### config.mk
export PLATFORM = asap7
export DESIGN_NAME = stream_mux_n_flat
export DESIGN_NICKNAME = d
export VERILOG_FILES = /design/src/rtl/stream_mux_pkg.sv /design/src/rtl/stream_mux_n_if.sv /design/src/rtl/rr_arbiter.sv /design/src/rtl/stream_mux_n.sv /design/src/flat_wrapper.sv
export SDC_FILE = /design/constraint.sdc
export NUM_CORES = 1
export LEC_CHECK = 0
export BUFFER_PORTS_ARGS = -buffer_cell BUFx4_ASAP7_75t_R
export CAP_MARGIN = 40
export CORE_MARGIN = 1
export CORE_UTILIZATION = 48
export CORNER = TC
export CTS_CLUSTER_SIZE = 28
export DETAILED_ROUTE_END_ITERATION = 10
export PLACE_DENSITY_LB_ADDON = 0.12
export REMOVE_ABC_BUFFERS = 1
export SYNTH_ARGS = -nofsm -noshare
export SYNTH_HDL_FRONTEND = slang
export SYNTH_SLANG_ARGS = --single-unit
### constraint.sdc
# times in ps, capacitances in fF
create_clock -name clk -period 480 [get_ports clk]
set_input_delay 96 -clock clk [delete_from_list [all_inputs] [get_ports clk]]
set_output_delay 96 -clock clk [all_outputs]
set_load 0.5 [all_outputs]
### src/rtl/stream_mux_pkg.sv
// Shared constants for the stream multiplexer family: selection modes and the
// select/index width helper.
package stream_mux_pkg;

  localparam int MODE_FIXED = 0;
  localparam int MODE_RR    = 1;

  // Index width for n channels; a 2-channel mux still needs one select bit.
  function automatic int sw_of(input int n);
    return (n > 2) ? $clog2(n) : 1;
  endfunction

endpackage

### src/rtl/stream_mux_n_if.sv
// Handshake bundle for stream_mux_n: N input channels, one registered output.
interface stream_mux_n_if
  import stream_mux_pkg::*;
#(
  parameter int N = 4,
  parameter int W = 8
);
  localparam int SW = sw_of(N);

  logic [N-1:0]   in_val;
  logic [N-1:0]   in_rdy;
  logic [N*W-1:0] in_data;
  logic [SW-1:0]  sel;
  logic           out_val;
  logic           out_rdy;
  logic [W-1:0]   out_data;
  logic [SW-1:0]  out_src;

  modport master (
    output in_val, in_data, sel, out_rdy,
    input  in_rdy, out_val, out_data, out_src
  );

  modport slave (
    input  in_val, in_data, sel, out_rdy,
    output in_rdy, out_val, out_data, out_src
  );

endinterface

### src/rtl/rr_arbiter.sv
// Round-robin arbiter: grants the first requester at or after ptr, wrapping,
// and advances ptr past the granted channel on each accepted transfer.
module rr_arbiter
  import stream_mux_pkg::*;
#(
  parameter  int N  = 4,
  localparam int SW = sw_of(N)
) (
  input  logic          clk,
  input  logic          rst,
  input  logic [N-1:0]  req,
  input  logic          adv,
  output logic [N-1:0]  gnt,
  output logic [SW-1:0] gnt_idx
);

  logic [SW-1:0] ptr;
  logic          found;

  // Two passes avoid modulo arithmetic: channels ptr..N-1 first, then 0..ptr-1.
  always_comb begin
    gnt     = '0;
    gnt_idx = '0;
    found   = 1'b0;
    for (int unsigned i = 0; i < N; i++) begin
      if (!found && req[i] && (i >= 32'(ptr))) begin
        found   = 1'b1;
        gnt[i]  = 1'b1;
        gnt_idx = SW'(i);
      end
    end
    for (int unsigned i = 0; i < N; i++) begin
      if (!found && req[i]) begin
        found   = 1'b1;
        gnt[i]  = 1'b1;
        gnt_idx = SW'(i);
      end
    end
  end

  always_ff @(posedge clk or posedge rst) begin
    if (rst) begin
      ptr <= '0;
    end else if (adv) begin
      ptr <= (gnt_idx == SW'(N - 1)) ? '0 : gnt_idx + SW'(1);
    end
  end

endmodule

### src/rtl/stream_mux_n.sv
// N-way registered stream multiplexer with fixed-select or round-robin grant
// and a single valid/ready output register.
module stream_mux_n
  import stream_mux_pkg::*;
#(
  parameter  int N    = 4,
  parameter  int W    = 8,
  parameter  int MODE = MODE_FIXED,
  localparam int SW   = sw_of(N)
) (
  input  logic          clk,
  input  logic          rst,
  stream_mux_n_if.slave bus
);

  logic [N-1:0]  grant;
  logic [SW-1:0] gnt_idx;
  logic          load;
  logic          accept;
  logic [W-1:0]  mux_data;

  assign load        = !bus.out_val || bus.out_rdy;
  assign bus.in_rdy  = grant & {N{load}};
  assign accept      = |(bus.in_val & bus.in_rdy);

  // Grant never looks at in_rdy, so in_rdy -> grant has no combinational path.
  if (MODE == MODE_RR) begin : g_rr
    rr_arbiter #(.N(N)) u_arb (
      .clk     (clk),
      .rst     (rst),
      .req     (bus.in_val),
      .adv     (accept),
      .gnt     (grant),
      .gnt_idx (gnt_idx)
    );
  end else begin : g_fixed
    always_comb begin
      grant = '0;
      for (int unsigned i = 0; i < N; i++) begin
        grant[i] = (32'(bus.sel) == i);
      end
      gnt_idx = bus.sel;
    end
  end

  always_comb begin
    mux_data = '0;
    for (int unsigned i = 0; i < N; i++) begin
      if (grant[i]) begin
        mux_data = bus.in_data[i*W +: W];
      end
    end
  end

  always_ff @(posedge clk or posedge rst) begin
    if (rst) begin
      bus.out_val  <= 1'b0;
      bus.out_data <= '0;
      bus.out_src  <= '0;
    end else if (load) begin
      bus.out_val <= accept;
      if (accept) begin
        bus.out_data <= mux_data;
        bus.out_src  <= gnt_idx;
      end
    end
  end

endmodule

### src/flat_wrapper.sv
// flat-port wrapper written by rule: the top's interface ports become plain ports
module stream_mux_n_flat import stream_mux_pkg::*;
#(
  parameter  int N    = 4,
  parameter  int W    = 8,
  parameter  int MODE = MODE_FIXED,
  localparam int SW   = sw_of(N)
)
  (clk, rst, bus_in_val, bus_in_data, bus_sel, bus_out_rdy, bus_in_rdy, bus_out_val, bus_out_data, bus_out_src);
  stream_mux_n_if #(.N(N), .W(W)) bus_i ();
  input  logic clk;
  input  logic rst;
  input wire logic [$bits(bus_i.in_val)-1:0] bus_in_val;
  input wire logic [$bits(bus_i.in_data)-1:0] bus_in_data;
  input wire logic [$bits(bus_i.sel)-1:0] bus_sel;
  input wire logic [$bits(bus_i.out_rdy)-1:0] bus_out_rdy;
  output wire logic [$bits(bus_i.in_rdy)-1:0] bus_in_rdy;
  output wire logic [$bits(bus_i.out_val)-1:0] bus_out_val;
  output wire logic [$bits(bus_i.out_data)-1:0] bus_out_data;
  output wire logic [$bits(bus_i.out_src)-1:0] bus_out_src;
  assign bus_i.in_val = bus_in_val;
  assign bus_i.in_data = bus_in_data;
  assign bus_i.sel = bus_sel;
  assign bus_i.out_rdy = bus_out_rdy;
  assign bus_in_rdy = bus_i.in_rdy;
  assign bus_out_val = bus_i.out_val;
  assign bus_out_data = bus_i.out_data;
  assign bus_out_src = bus_i.out_src;
  stream_mux_n #(.N(N), .W(W), .MODE(MODE)) u_core (.clk(clk), .rst(rst), .bus(bus_i));
endmodule
### asap7_excerpts/config.mk
# From asap7/config.mk (excerpt)
# A value set with ?= is a default, which the design's own settings replace.
export DONT_USE_CELLS          = *x1p*_ASAP7* *xp*_ASAP7*
export DONT_USE_CELLS          += SDF* ICG*
export PLACE_DENSITY ?= 0.60
export MIN_ROUTING_LAYER       ?= M2
export MIN_CLK_ROUTING_LAYER   ?= M4
export MAX_ROUTING_LAYER       ?= M7
### asap7_excerpts/tech.lef
# From asap7/lef/asap7_tech_1x_201209.lef (excerpt)
LAYER M2
  TYPE ROUTING ;
  DIRECTION HORIZONTAL ;
  WIDTH 0.018 ;
  PITCH 0.045 0.036 ;
END M2
LAYER M3
  TYPE ROUTING ;
  DIRECTION VERTICAL ;
  PITCH 0.036 ;
  WIDTH 0.018 ;
END M3
LAYER M4
  TYPE ROUTING ;
  DIRECTION HORIZONTAL ;
  PITCH 0.048 ;
  WIDTH 0.024 ;
END M4
LAYER M5
  TYPE ROUTING ;
  DIRECTION VERTICAL ;
  PITCH 0.048 ;
  WIDTH 0.024 ;
END M5
LAYER M6
  TYPE ROUTING ;
  DIRECTION HORIZONTAL ;
  PITCH 0.064 ;
  WIDTH 0.032 ;
END M6
LAYER M7
  TYPE ROUTING ;
  DIRECTION VERTICAL ;
  PITCH 0.064 ;
  WIDTH 0.032 ;
  TYPE ROUTING ;
  DIRECTION VERTICAL ;
END M7
# From asap7/lef/asap7sc7p5t_28_R_1x_220121a.lef (excerpt)
SITE asap7sc7p5t
  CLASS CORE ;
  SIZE 0.054 BY 0.270 ;
END asap7sc7p5t
### asap7_excerpts/setRC.tcl
# From asap7/setRC.tcl (excerpt)
# Resistance in kohm and capacitance in fF, per um of wire. Final timing uses extracted values instead.
set_layer_rc -layer M2 -resistance 4.62311E-02 -capacitance 1.84542E-01
set_layer_rc -layer M3 -resistance 3.63251E-02 -capacitance 1.53955E-01
set_layer_rc -layer M4 -resistance 2.03083E-02 -capacitance 1.89434E-01
set_layer_rc -layer M5 -resistance 1.93005E-02 -capacitance 1.71593E-01
set_layer_rc -layer M6 -resistance 1.18619E-02 -capacitance 1.76146E-01
set_layer_rc -layer M7 -resistance 1.25311E-02 -capacitance 1.47030E-01
set_wire_rc -signal -resistance 3.23151E-02 -capacitance 1.73323E-01
set_wire_rc -clock -resistance 5.13971E-02 -capacitance 1.44549E-01
### asap7_excerpts/cells.lib
/* Parts of the Liberty data used for synthesis and timing (excerpt, values as in the source).
   Cells: for some kinds of gate, the type with the most instances after synthesis (run 1). It also
   covers part of the worst setup path after synthesis (run 1). Some of that path's arcs have their
   delay table, with only the index points near the path's slews and loads. Where several tables fit
   an arc's edges, the slowest sets its delay; tables that set no delay on this path are left out.
   All files have the units and conditions of the first. Everything else is left out. */
/* asap7/lib/NLDM/asap7sc7p5t_INVBUF_RVT_TT_nldm_220122.lib.gz */
library (asap7sc7p5t_INVBUF_RVT_TT_nldm_211120) {
  delay_model : table_lookup;
  capacitive_load_unit (1,ff);
  leakage_power_unit : "1pW";
  time_unit : "1ps";
  voltage_unit : "1V";
  nom_temperature : 25;
  nom_voltage : 0.7;
  operating_conditions (PVT_0P7V_25C) {
    process : 1;
    temperature : 25;
    voltage : 0.7;
  }
  lu_table_template (delay_template_7x7_x1) {
    variable_1 : input_net_transition;
    variable_2 : total_output_net_capacitance;
  }
  cell (BUFx12f_ASAP7_75t_R) {
    area : 0.26244;
    pin (Y) {
      direction : output;
      function : "A";
      timing () {
        related_pin : "A";
        timing_sense : positive_unate;
        timing_type : combinational;
        cell_fall (delay_template_7x7_x1) {
          index_1 ("5, 10");
          index_2 ("5.76, 11.52");
          values ( \
            "16.2531, 18.6136", \
            "18.1214, 20.4883" \
          );
        }
      }
    }
    pin (A) {
      direction : input;
      capacitance : 2.34288;
    }
  }
  cell (BUFx6f_ASAP7_75t_R) {
    area : 0.1458;
    pin (Y) {
      direction : output;
      function : "A";
      timing () {
        related_pin : "A";
        timing_sense : positive_unate;
        timing_type : combinational;
        cell_rise (delay_template_7x7_x1) {
          index_1 ("20, 40");
          index_2 ("2.88, 5.76, 11.52, 23.04");
          values ( \
            "19.7255, 22.1322, 26.3731, 34.3126", \
            "24.7103, 27.1907, 31.4782, 39.4574" \
          );
        }
      }
    }
    pin (A) {
      direction : input;
      capacitance : 1.20287;
    }
  }
  cell (INVx1_ASAP7_75t_R) {
    area : 0.04374;
    leakage_power () {
      value : 51.1588;
    }
    pin (Y) {
      direction : output;
      function : "!A";
    }
    pin (A) {
      direction : input;
      capacitance : 0.619928;
    }
  }
  cell (INVx8_ASAP7_75t_R) {
    area : 0.1458;
    pin (Y) {
      direction : output;
      function : "!A";
      timing () {
        related_pin : "A";
        timing_sense : negative_unate;
        timing_type : combinational;
        cell_rise (delay_template_7x7_x1) {
          index_1 ("10, 20, 40");
          index_2 ("5.76, 11.52");
          values ( \
            "8.65449, 11.6337", \
            "11.387, 15.2391", \
            "15.2626, 20.4394" \
          );
        }
      }
    }
    pin (A) {
      direction : input;
      capacitance : 4.61057;
    }
  }
}
/* asap7/lib/NLDM/asap7sc7p5t_OA_RVT_TT_nldm_211120.lib.gz */
library (asap7sc7p5t_OA_RVT_TT_nldm_211120) {
  lu_table_template (delay_template_7x7_x1) {
    variable_1 : input_net_transition;
    variable_2 : total_output_net_capacitance;
  }
  cell (OA21x2_ASAP7_75t_R) {
    area : 0.10206;
    pin (Y) {
      direction : output;
      function : "(A1 * B) + (A2 * B)";
      timing () {
        related_pin : "B";
        timing_sense : positive_unate;
        timing_type : combinational;
        when : "(A1 * !A2)";
        cell_rise (delay_template_7x7_x1) {
          index_1 ("10, 20");
          index_2 ("2.88, 5.76");
          values ( \
            "26.6196, 33.0126", \
            "28.9025, 35.2839" \
          );
        }
      }
    }
    pin (A1) {
      direction : input;
      capacitance : 0.554684;
    }
    pin (A2) {
      direction : input;
      capacitance : 0.584891;
    }
    pin (B) {
      direction : input;
      capacitance : 0.572654;
    }
  }
  cell (OAI21x1_ASAP7_75t_R) {
    area : 0.11664;
    leakage_power () {
      value : 140.085;
    }
    pin (Y) {
      direction : output;
      function : "(!A1 * !A2) + (!B)";
    }
    pin (A1) {
      direction : input;
      capacitance : 1.1124;
    }
    pin (A2) {
      direction : input;
      capacitance : 0.952497;
    }
    pin (B) {
      direction : input;
      capacitance : 1.25069;
    }
  }
}
/* asap7/lib/NLDM/asap7sc7p5t_SEQ_RVT_TT_nldm_220123.lib */
library (asap7sc7p5t_SEQ_RVT_TT_nldm_220123) {
  cell (DFFASRHQNx1_ASAP7_75t_R) {
    area : 0.37908;
    leakage_power () {
      value : 288.555;
    }
    pin (QN) {
      direction : output;
      function : "IQN";
    }
    pin (CLK) {
      direction : input;
      capacitance : 0.462899;
    }
    pin (D) {
      direction : input;
      capacitance : 0.561679;
    }
    pin (RESETN) {
      direction : input;
      capacitance : 0.73979;
    }
    pin (SETN) {
      direction : input;
      capacitance : 1.07945;
    }
    ff (IQN,IQNN) {
      clear : "!SETN";
      clocked_on : "CLK";
      next_state : "!D";
      preset : "!RESETN";
    }
  }
}
/* asap7/lib/NLDM/asap7sc7p5t_SIMPLE_RVT_TT_nldm_211120.lib.gz */
library (asap7sc7p5t_SIMPLE_RVT_TT_nldm_211120) {
  lu_table_template (delay_template_7x7_x1) {
    variable_1 : input_net_transition;
    variable_2 : total_output_net_capacitance;
  }
  cell (AND2x2_ASAP7_75t_R) {
    area : 0.08748;
    pin (Y) {
      direction : output;
      function : "(A * B)";
      timing () {
        related_pin : "B";
        timing_sense : positive_unate;
        timing_type : combinational;
        cell_rise (delay_template_7x7_x1) {
          index_1 ("10, 20");
          index_2 ("1.44, 2.88, 5.76");
          values ( \
            "21.042, 24.6474, 30.9179", \
            "24.0901, 27.6689, 33.958" \
          );
        }
      }
    }
    pin (A) {
      direction : input;
      capacitance : 0.483326;
    }
    pin (B) {
      direction : input;
      capacitance : 0.526322;
    }
  }
}
**The excerpt's cells in the synthesized netlist (run 1)**

Cells by type:

| cell | number | total area (sq um) |
|---|---|---|
| INVx1 | 21 | 0.919 |
| OAI21x1 | 17 | 1.983 |
| DFFASRHQNx1 | 11 | 4.170 |
| AND2x2 | 6 | 0.525 |
| BUFx6f | 3 | 0.437 |
| OA21x2 | 3 | 0.306 |
| BUFx12f | 1 | 0.262 |
| INVx8 | 1 | 0.146 |
| other types (11) | 53 | 5.380 |
| total | 116 | 14.128 |

**Cell delays on the worst setup path before layout (run 1)**

No wires, ideal clock.

- Kind: in2out
- Arrival at the input port: 96.0 ps

Arc by arc:

| cell | pins | edge in and out | input slew (ps) | fanout | output load (fF) | cell delay (ps) | arrival at the output (ps) |
|---|---|---|---|---|---|---|---|
| BUFx12f | A -> Y | fall -> fall | 0.0 | 8 | 10.73 | 16.4 | 112.4 |
| INVx8 | A -> Y | fall -> rise | 11.7 | 9 | 9.47 | 11.1 | 123.6 |
| OA21x2 | B -> Y | rise -> rise | 14.0 | 4 | 3.21 | 28.3 | 151.8 |
| BUFx6f | A -> Y | rise -> rise | 20.2 | 10 | 5.77 | 22.2 | 174.0 |
| AND2x2 | B -> Y | rise -> rise | 12.9 | 1 | 0.50 | 19.6 | 193.6 |

- Data arrival time: 193.6 ps
- Required time: 384.0 ps
- Setup slack: 190.4 ps

==> flow_summary.toml, run 1 <==
[outcome]
run_status = "finished, final reports clean"

[sta]
achievable-frequency_mhz = 2822
fin_crit_sh = 0.7383
setup_repair_after_global_routing_missed_its_margin = "no"
report.final.setup_viol = 0
final.setup.tns_ps = 0
max_slew_margin = 0.6437
worst-slew-pin-transition_ps = 114.0
timing_hold_violations_final = 0
timing.clock.skew_ps = 1.971
layout_min_cycle_time_ps = 354.4
report.final.slew_viol_count = 0

[worst_setup_path]
worst-r2r-setup-slack_ps = 237
critPathArrivalTime_ps = 258
timing.setup.critical_path_class = "in2out"
critPathMaxFanout = 26
worstSetupEndpointType = "output pin"
critical_path.reg2reg.endpoint = "u_core.bus.out_src[0]$_DFFE_PP0P_"
timing.critical_path.from_type = "primary input"
rr_startpoint = "u_core.bus.out_val$_DFFE_PP0P_"
reg2regPathDepth = 3
cp.required_ps = 384

[placement]
finalWeightedCongestion = 0.4907
portBuffers = 55
dp.final_hpwl_um = 272.6

[detailed_routing]
m4WireLength_um = 45
drcViolationCount = 0
highest-signal-layer = "M5"
drt-m2-wl_um = 106
dr.pass1.iters = 4
route.antenna.remaining_nets = 0
dr.first_iter.drc_count = 66
wl_um = 310
route.m3.wl_um = 134
drt-wirelength-per-cell_um = 1.455
via_count = 1213
routed_via_density = 5.695

[final_layout]
final_common_cell = "BUFx4"
area_growth_pct = 44.58
drive_above_1_share = 0.4914
finish.net_count = 217
layout.cells.most_common_list = "55 x BUFx4, 21 x INVx1, 17 x OAI21x1"
antenna_cells = 0

[clock_network]
post_cts_hold_buffer_count = 0
cts-resized-gates = 0
worstSkewPairLatency_ps = 39
root_buffer_selected_by_cts = "BUFx2"
cts_max_level = 1
postCtsSetupRepairBufs = 0
cts_tree = "done"
cts_max_path_buffers = 2
cts-buffers-inserted = 3
cts.sink_count = 11
worst_setup_hold_path_clk_slew_ps = 19

[power_and_ir_drop]
power_per_cell_area_nw_per_um2 = 5138
design_power_total_w = 0.0001049
power.ir.vdd_worst_mv = 2.845
p_leak_nw = 15.44

[floorplanning]
chip_height_um = 7.425
core_area_um2 = 27.43
start_util = 0.5152
die_x_um = 7.425
floorplan.rows = 19
dieArea_um2 = 55.13
count_of_pins_on_the_block_boundary = 56

[min_path]
hold_path_end = "u_core.bus.out_val$_DFFE_PP0P_"
hold_path_startpoint = "u_core.bus.out_val$_DFFE_PP0P_"
min_delay_path_depth = 1
min_path_type = "reg2reg"

[synthesis]
seq_area_frac_synth = 0.2951
synthesis.yosys.warnings = 1
netlist.top_cell.by_area = "DFFASRHQNx1"
postSynthRegisterBits = 11
synthesis.area_per_instance_um2 = 0.1218
post-synth-top-area-fraction = 0.2951
synth_top_cells_by_area = "DFFASRHQNx1 30%, OAI21x1 14%, AO221x1 9.3%"
syn-instance-count = 116
post_synth_instance_area_um2 = 14.13
ys_types = 19

[global_routing]
grt_first_pass_wirelength_um = 526
number_of_global_route_vias_before_repair = 1211
grt_usage = 0.07167
grt_max_degree = 27
grt-ovfl-total = 0

[flow_run]
max-cap-violations = 0
==> cells in the mapped netlist <==
cell type	count
AND2x2	6
AO21x1	10
AO21x2	1
AO221x1	9
AOI21x1	1
AOI22x1	1
BUFx12f	1
BUFx2	5
BUFx3	1
BUFx6f	3
DFFASRHQNx1	11
INVx1	21
INVx8	1
NAND2x1	8
OA211x2	8
OA21x2	3
OAI21x1	17
OR2x2	8
TIEHIx1	1
==> worst max-delay path: stages <==
cell and delay, ps:
BUFx4 42, INVx8 21, OA21x2 43, AND2x2 28, BUFx4 22
==> area by class of cell <==
| type | count | area [um^2] |
|---|---|---|
| multi-input combinational | 72 | 7.698 |
| fill | 147 | 6.998 |
| timing repair buffer | 55 | 5.613 |
| sequential | 11 | 4.170 |
| tap | 38 | 1.108 |
| inverter | 22 | 1.064 |
| tie | 11 | 0.4811 |
| clock buffer | 4 | 0.2916 |
==> kinds of logic after synthesis <==
| family | count (synthesis) | synth area share |
|---|---|---|
| simple gates | 22 | 0.1362 |
| flops | 11 | 0.2951 |
| compound gates | 50 | 0.4087 |
| other cells | 1 | 0.003096 |
| buf+inv | 32 | 0.1569 |
==> metal layers <==
metal / GRT usage / vias to the layer above
M7: 0 / -
M6: 0 / 0
M5: 0.04952 / 0
M4: 0.03188 / 26
M3: 0.1222 / 95
M2: 0.1531 / 594
M1: - / 498
==> metrics by stage <==
stage / utilization / cells / instance area, um^2 / setup slack, ps / hold slack, ps
2_1_floorplan: - / 116 / 13.41 / 197.4 / 60.87
3_3_place_gp: 0.7342 / 209 / 20.14 / 130.1 / 66.53
3_5_place_dp: 0.7342 / 209 / 20.14 / 127.0 / 67.56
5_1_grt: 0.7448 / 213 / 20.43 / 120.4 / 67.86
6_report: 0.7448 / 213 / 20.43 / 125.6 / 65.34
4_1_cts: 0.7448 / 213 / 20.43 / 126.9 / 66.73
==> sequential cells by signal (all words and copies together) (netlist names) <==
register / count
u_core.bus.out_val: 1
u_core.bus.out_src: 2
u_core.bus.out_data: 8
==> power by group <==
group	internal (W)	switching [W]
sequential	0.0000324	0.00000426
combinational	0.0000312	0.0000204
clock	0.00000842	0.00000826
==> worst max path at each step <==
stage | from | slack (ps) | to | cells after the start
floorplan | bus_sel[0] | 197 | u_core.bus.out_src[0]$_DFFE_PP0P_ | 4
global placement | bus_sel[1] | 130 | bus_in_rdy[0] | 5
detailed placement | bus_sel[1] | 127 | bus_in_rdy[0] | 5
CTS | bus_sel[1] | 127 | bus_in_rdy[0] | 5
global route | bus_sel[1] | 120 | bus_in_rdy[1] | 5
finish | bus_sel[1] | 126 | bus_in_rdy[0] | 5
No activity file was read; power rests on OpenSTA's default activity.
==> inputs of run 2 (changes only) <==
--- a/config.mk
+++ b/config.mk
@@ -8,7 +8,7 @@
 export BUFFER_PORTS_ARGS = -buffer_cell BUFx4_ASAP7_75t_R
 export CAP_MARGIN = 40
 export CORE_MARGIN = 1
-export CORE_UTILIZATION = 48
+export CORE_UTILIZATION = 42
 export CORNER = TC
 export CTS_CLUSTER_SIZE = 28
 export DETAILED_ROUTE_END_ITERATION = 10
==> constraint.sdc (replaced) <==
# times in ps, capacitances in fF
create_clock -name clk -period 310 [get_ports clk]
set_input_delay 62 -clock clk [delete_from_list [all_inputs] [get_ports clk]]
set_output_delay 62 -clock clk [all_outputs]
set_load 0.5 [all_outputs]
==> flow_summary.toml, run 2 (synthesized netlist as in run 1, its figures left out) <==
[outcome]
run_status = "finished, final reports clean"

[power_and_ir_drop]
design_power_total_w = 0.0001649
p_leak_nw = 15.87
power.ir.vdd_worst_mv = 4.564
power_per_cell_area_nw_per_um2 = 7893

[clock_network]
cts_tree = "done"
cts_max_path_buffers = 2
root_buffer_selected_by_cts = "BUFx2"
cts-buffers-inserted = 3
post_cts_hold_buffer_count = 0
postCtsSetupRepairBufs = 0
worstSkewPairLatency_ps = 40
worst_setup_hold_path_clk_slew_ps = 20
cts-resized-gates = 0
cts_max_level = 1
cts.sink_count = 11

[worst_setup_path]
critPathMaxStageDelay_ps = 74
reg2regPathDepth = 4
critPathArrivalTime_ps = 217
path_buf_inv = 1
critPathTopFamily = "flip-flops"
worstSetupEndpointType = "output pin"
worst-r2r-setup-slack_ps = 81
timing.critical_path.from_type = "register"
cp.required_ps = 248
timing.setup.critical_path_class = "reg2out"
cp_cell_sequence = "OA21x2, AND2x2, BUFx4"
cp_num_cells = 3
critPathMaxFanout = 13
slowest_stage = "DFFASRHQNx1"
rr_startpoint = "u_core.bus.out_val$_DFFE_PP0P_"
critical_path.reg2reg.endpoint = "u_core.bus.out_data[4]$_DFFE_PP0P_"

[detailed_routing]
m4WireLength_um = 37
wl_um = 318
drt-wirelength-per-cell_um = 1.439
dr.pass1.iters = 5
via_count = 1289
route.m3.wl_um = 148
route.antenna.remaining_nets = 0
routed_via_density = 5.833
drt-m2-wl_um = 107
drcViolationCount = 0
dr.first_iter.drc_count = 57

[sta]
timing_hold_violations_final = 0
worst-slew-pin-transition_ps = 92.76
layout_min_cycle_time_ps = 278.8
layout_setup_ws_ps = 31.25
max_slew_margin = 0.7101
fin_crit_sh = 0.8992
report.final.setup_viol = 0
setup_repair_after_global_routing_missed_its_margin = "no"
achievable-frequency_mhz = 3587
final.setup.tns_ps = 0
report.final.slew_viol_count = 0
timing.clock.skew_ps = 2.125

[final_layout]
multi_input_area_um2 = 7.698
largest_register_ff_count = 8
layout.filler_cells = 184
seq_area_um2 = 4.170
reg_top3 = "u_core.bus.out_data: 8 flops, u_core.bus.out_src: 2 flops, u_core.bus.out_val: 1 flops"
final_common_cell = "BUFx4"
area_growth_pct = 47.88
final_cells = 221
antenna_cells = 0
layout.cells.most_common_list = "55 x BUFx4, 21 x INVx1, 17 x OAI21x1"
drive_above_1_share = 0.5028
finish.net_count = 221
regMostFlops = "u_core.bus.out_data"

[min_path]
hold_path_startpoint = "bus_out_rdy"
min_delay_path_depth = 2
hold_path_end = "u_core.bus.out_val$_DFFE_PP0P_"
min_path_type = "in2reg"

[placement]
placement.setup.worst_slack_ps = 35.48
portBuffers = 55
dp.final_hpwl_um = 271
finalWeightedCongestion = 0.4853
dp_cells = 217

[global_routing]
grt_usage = 0.07029
grt_max_degree = 25
grt-ovfl-total = 0
grt_first_pass_wirelength_um = 540
number_of_global_route_vias_before_repair = 1321

[floorplanning]
chip_height_um = 7.799
count_of_pins_on_the_block_boundary = 56
dieArea_um2 = 60.82
floorplan.rows = 21
start_util = 0.4353
core_area_um2 = 32.46
die_x_um = 7.799

[flow_run]
max-cap-violations = 0
==> run 2: per-layer routing <==
layer,GRT usage,share of wire
M6,0,0
M5,0.03706,0.075
M7,0,0
M2,0.1463,0.34
M3,0.1344,0.47
M4,0.02941,0.12
==> run 2: final cells by class <==
type | count | share of cell area
Multi-Input combinational cell | 72 | 0.3685
Tie cell | 11 | 0.02303
Clock buffer | 4 | 0.01396
Sequential cell | 11 | 0.1996
Inverter | 22 | 0.05094
Timing Repair Buffer | 59 | 0.2854
Tap cell | 42 | 0.05862
==> run 2: worst register-to-register path: stages (launching register included) <==
cell and delay, ps:
DFFASRHQNx1 72, OA21x2 49, AOI22x1 40, BUFx3 38, OAI21x1 14
==> run 2: where the power goes <==
part	leakage [nW]	internal [W]	total, W	switching (W)
combinational	13.7	0.0000495	0.0000817	0.0000321
sequential	1.94	0.0000501	0.0000562	0.00000613
clock	0.273	0.0000131	0.0000270	0.0000139
total	15.9	0.000113	0.000165	0.0000522
==> run 2: worst max-delay path by stage <==
stage | start | end | slack [ps]
2_1_floorplan | bus_sel[0] | u_core.bus.out_src[0]$_DFFE_PP0P_ | 61
3_3_place_gp | bus_sel[0] | u_core.bus.out_data[4]$_DFFE_PP0P_ | 38
3_5_place_dp | bus_sel[0] | u_core.bus.out_data[4]$_DFFE_PP0P_ | 35
4_1_cts | u_core.bus.out_val$_DFFE_PP0P_ | bus_in_rdy[1] | 31
5_1_grt | u_core.bus.out_val$_DFFE_PP0P_ | bus_in_rdy[1] | 24
6_report | u_core.bus.out_val$_DFFE_PP0P_ | bus_in_rdy[0] | 31
==> run 2: stage by stage <==
stage | instance area, um^2 | util | hold WS, ps
after detailed placement | 20.60 | 0.6348 | 64.80
after CTS | 20.89 | 0.6438 | 35.32
after global routing | 20.89 | 0.6438 | 33.02
after global placement | 20.60 | 0.6348 | 63.53
after floorplan | 13.41 | - | 58.77
final | 20.89 | 0.6438 | 36.13
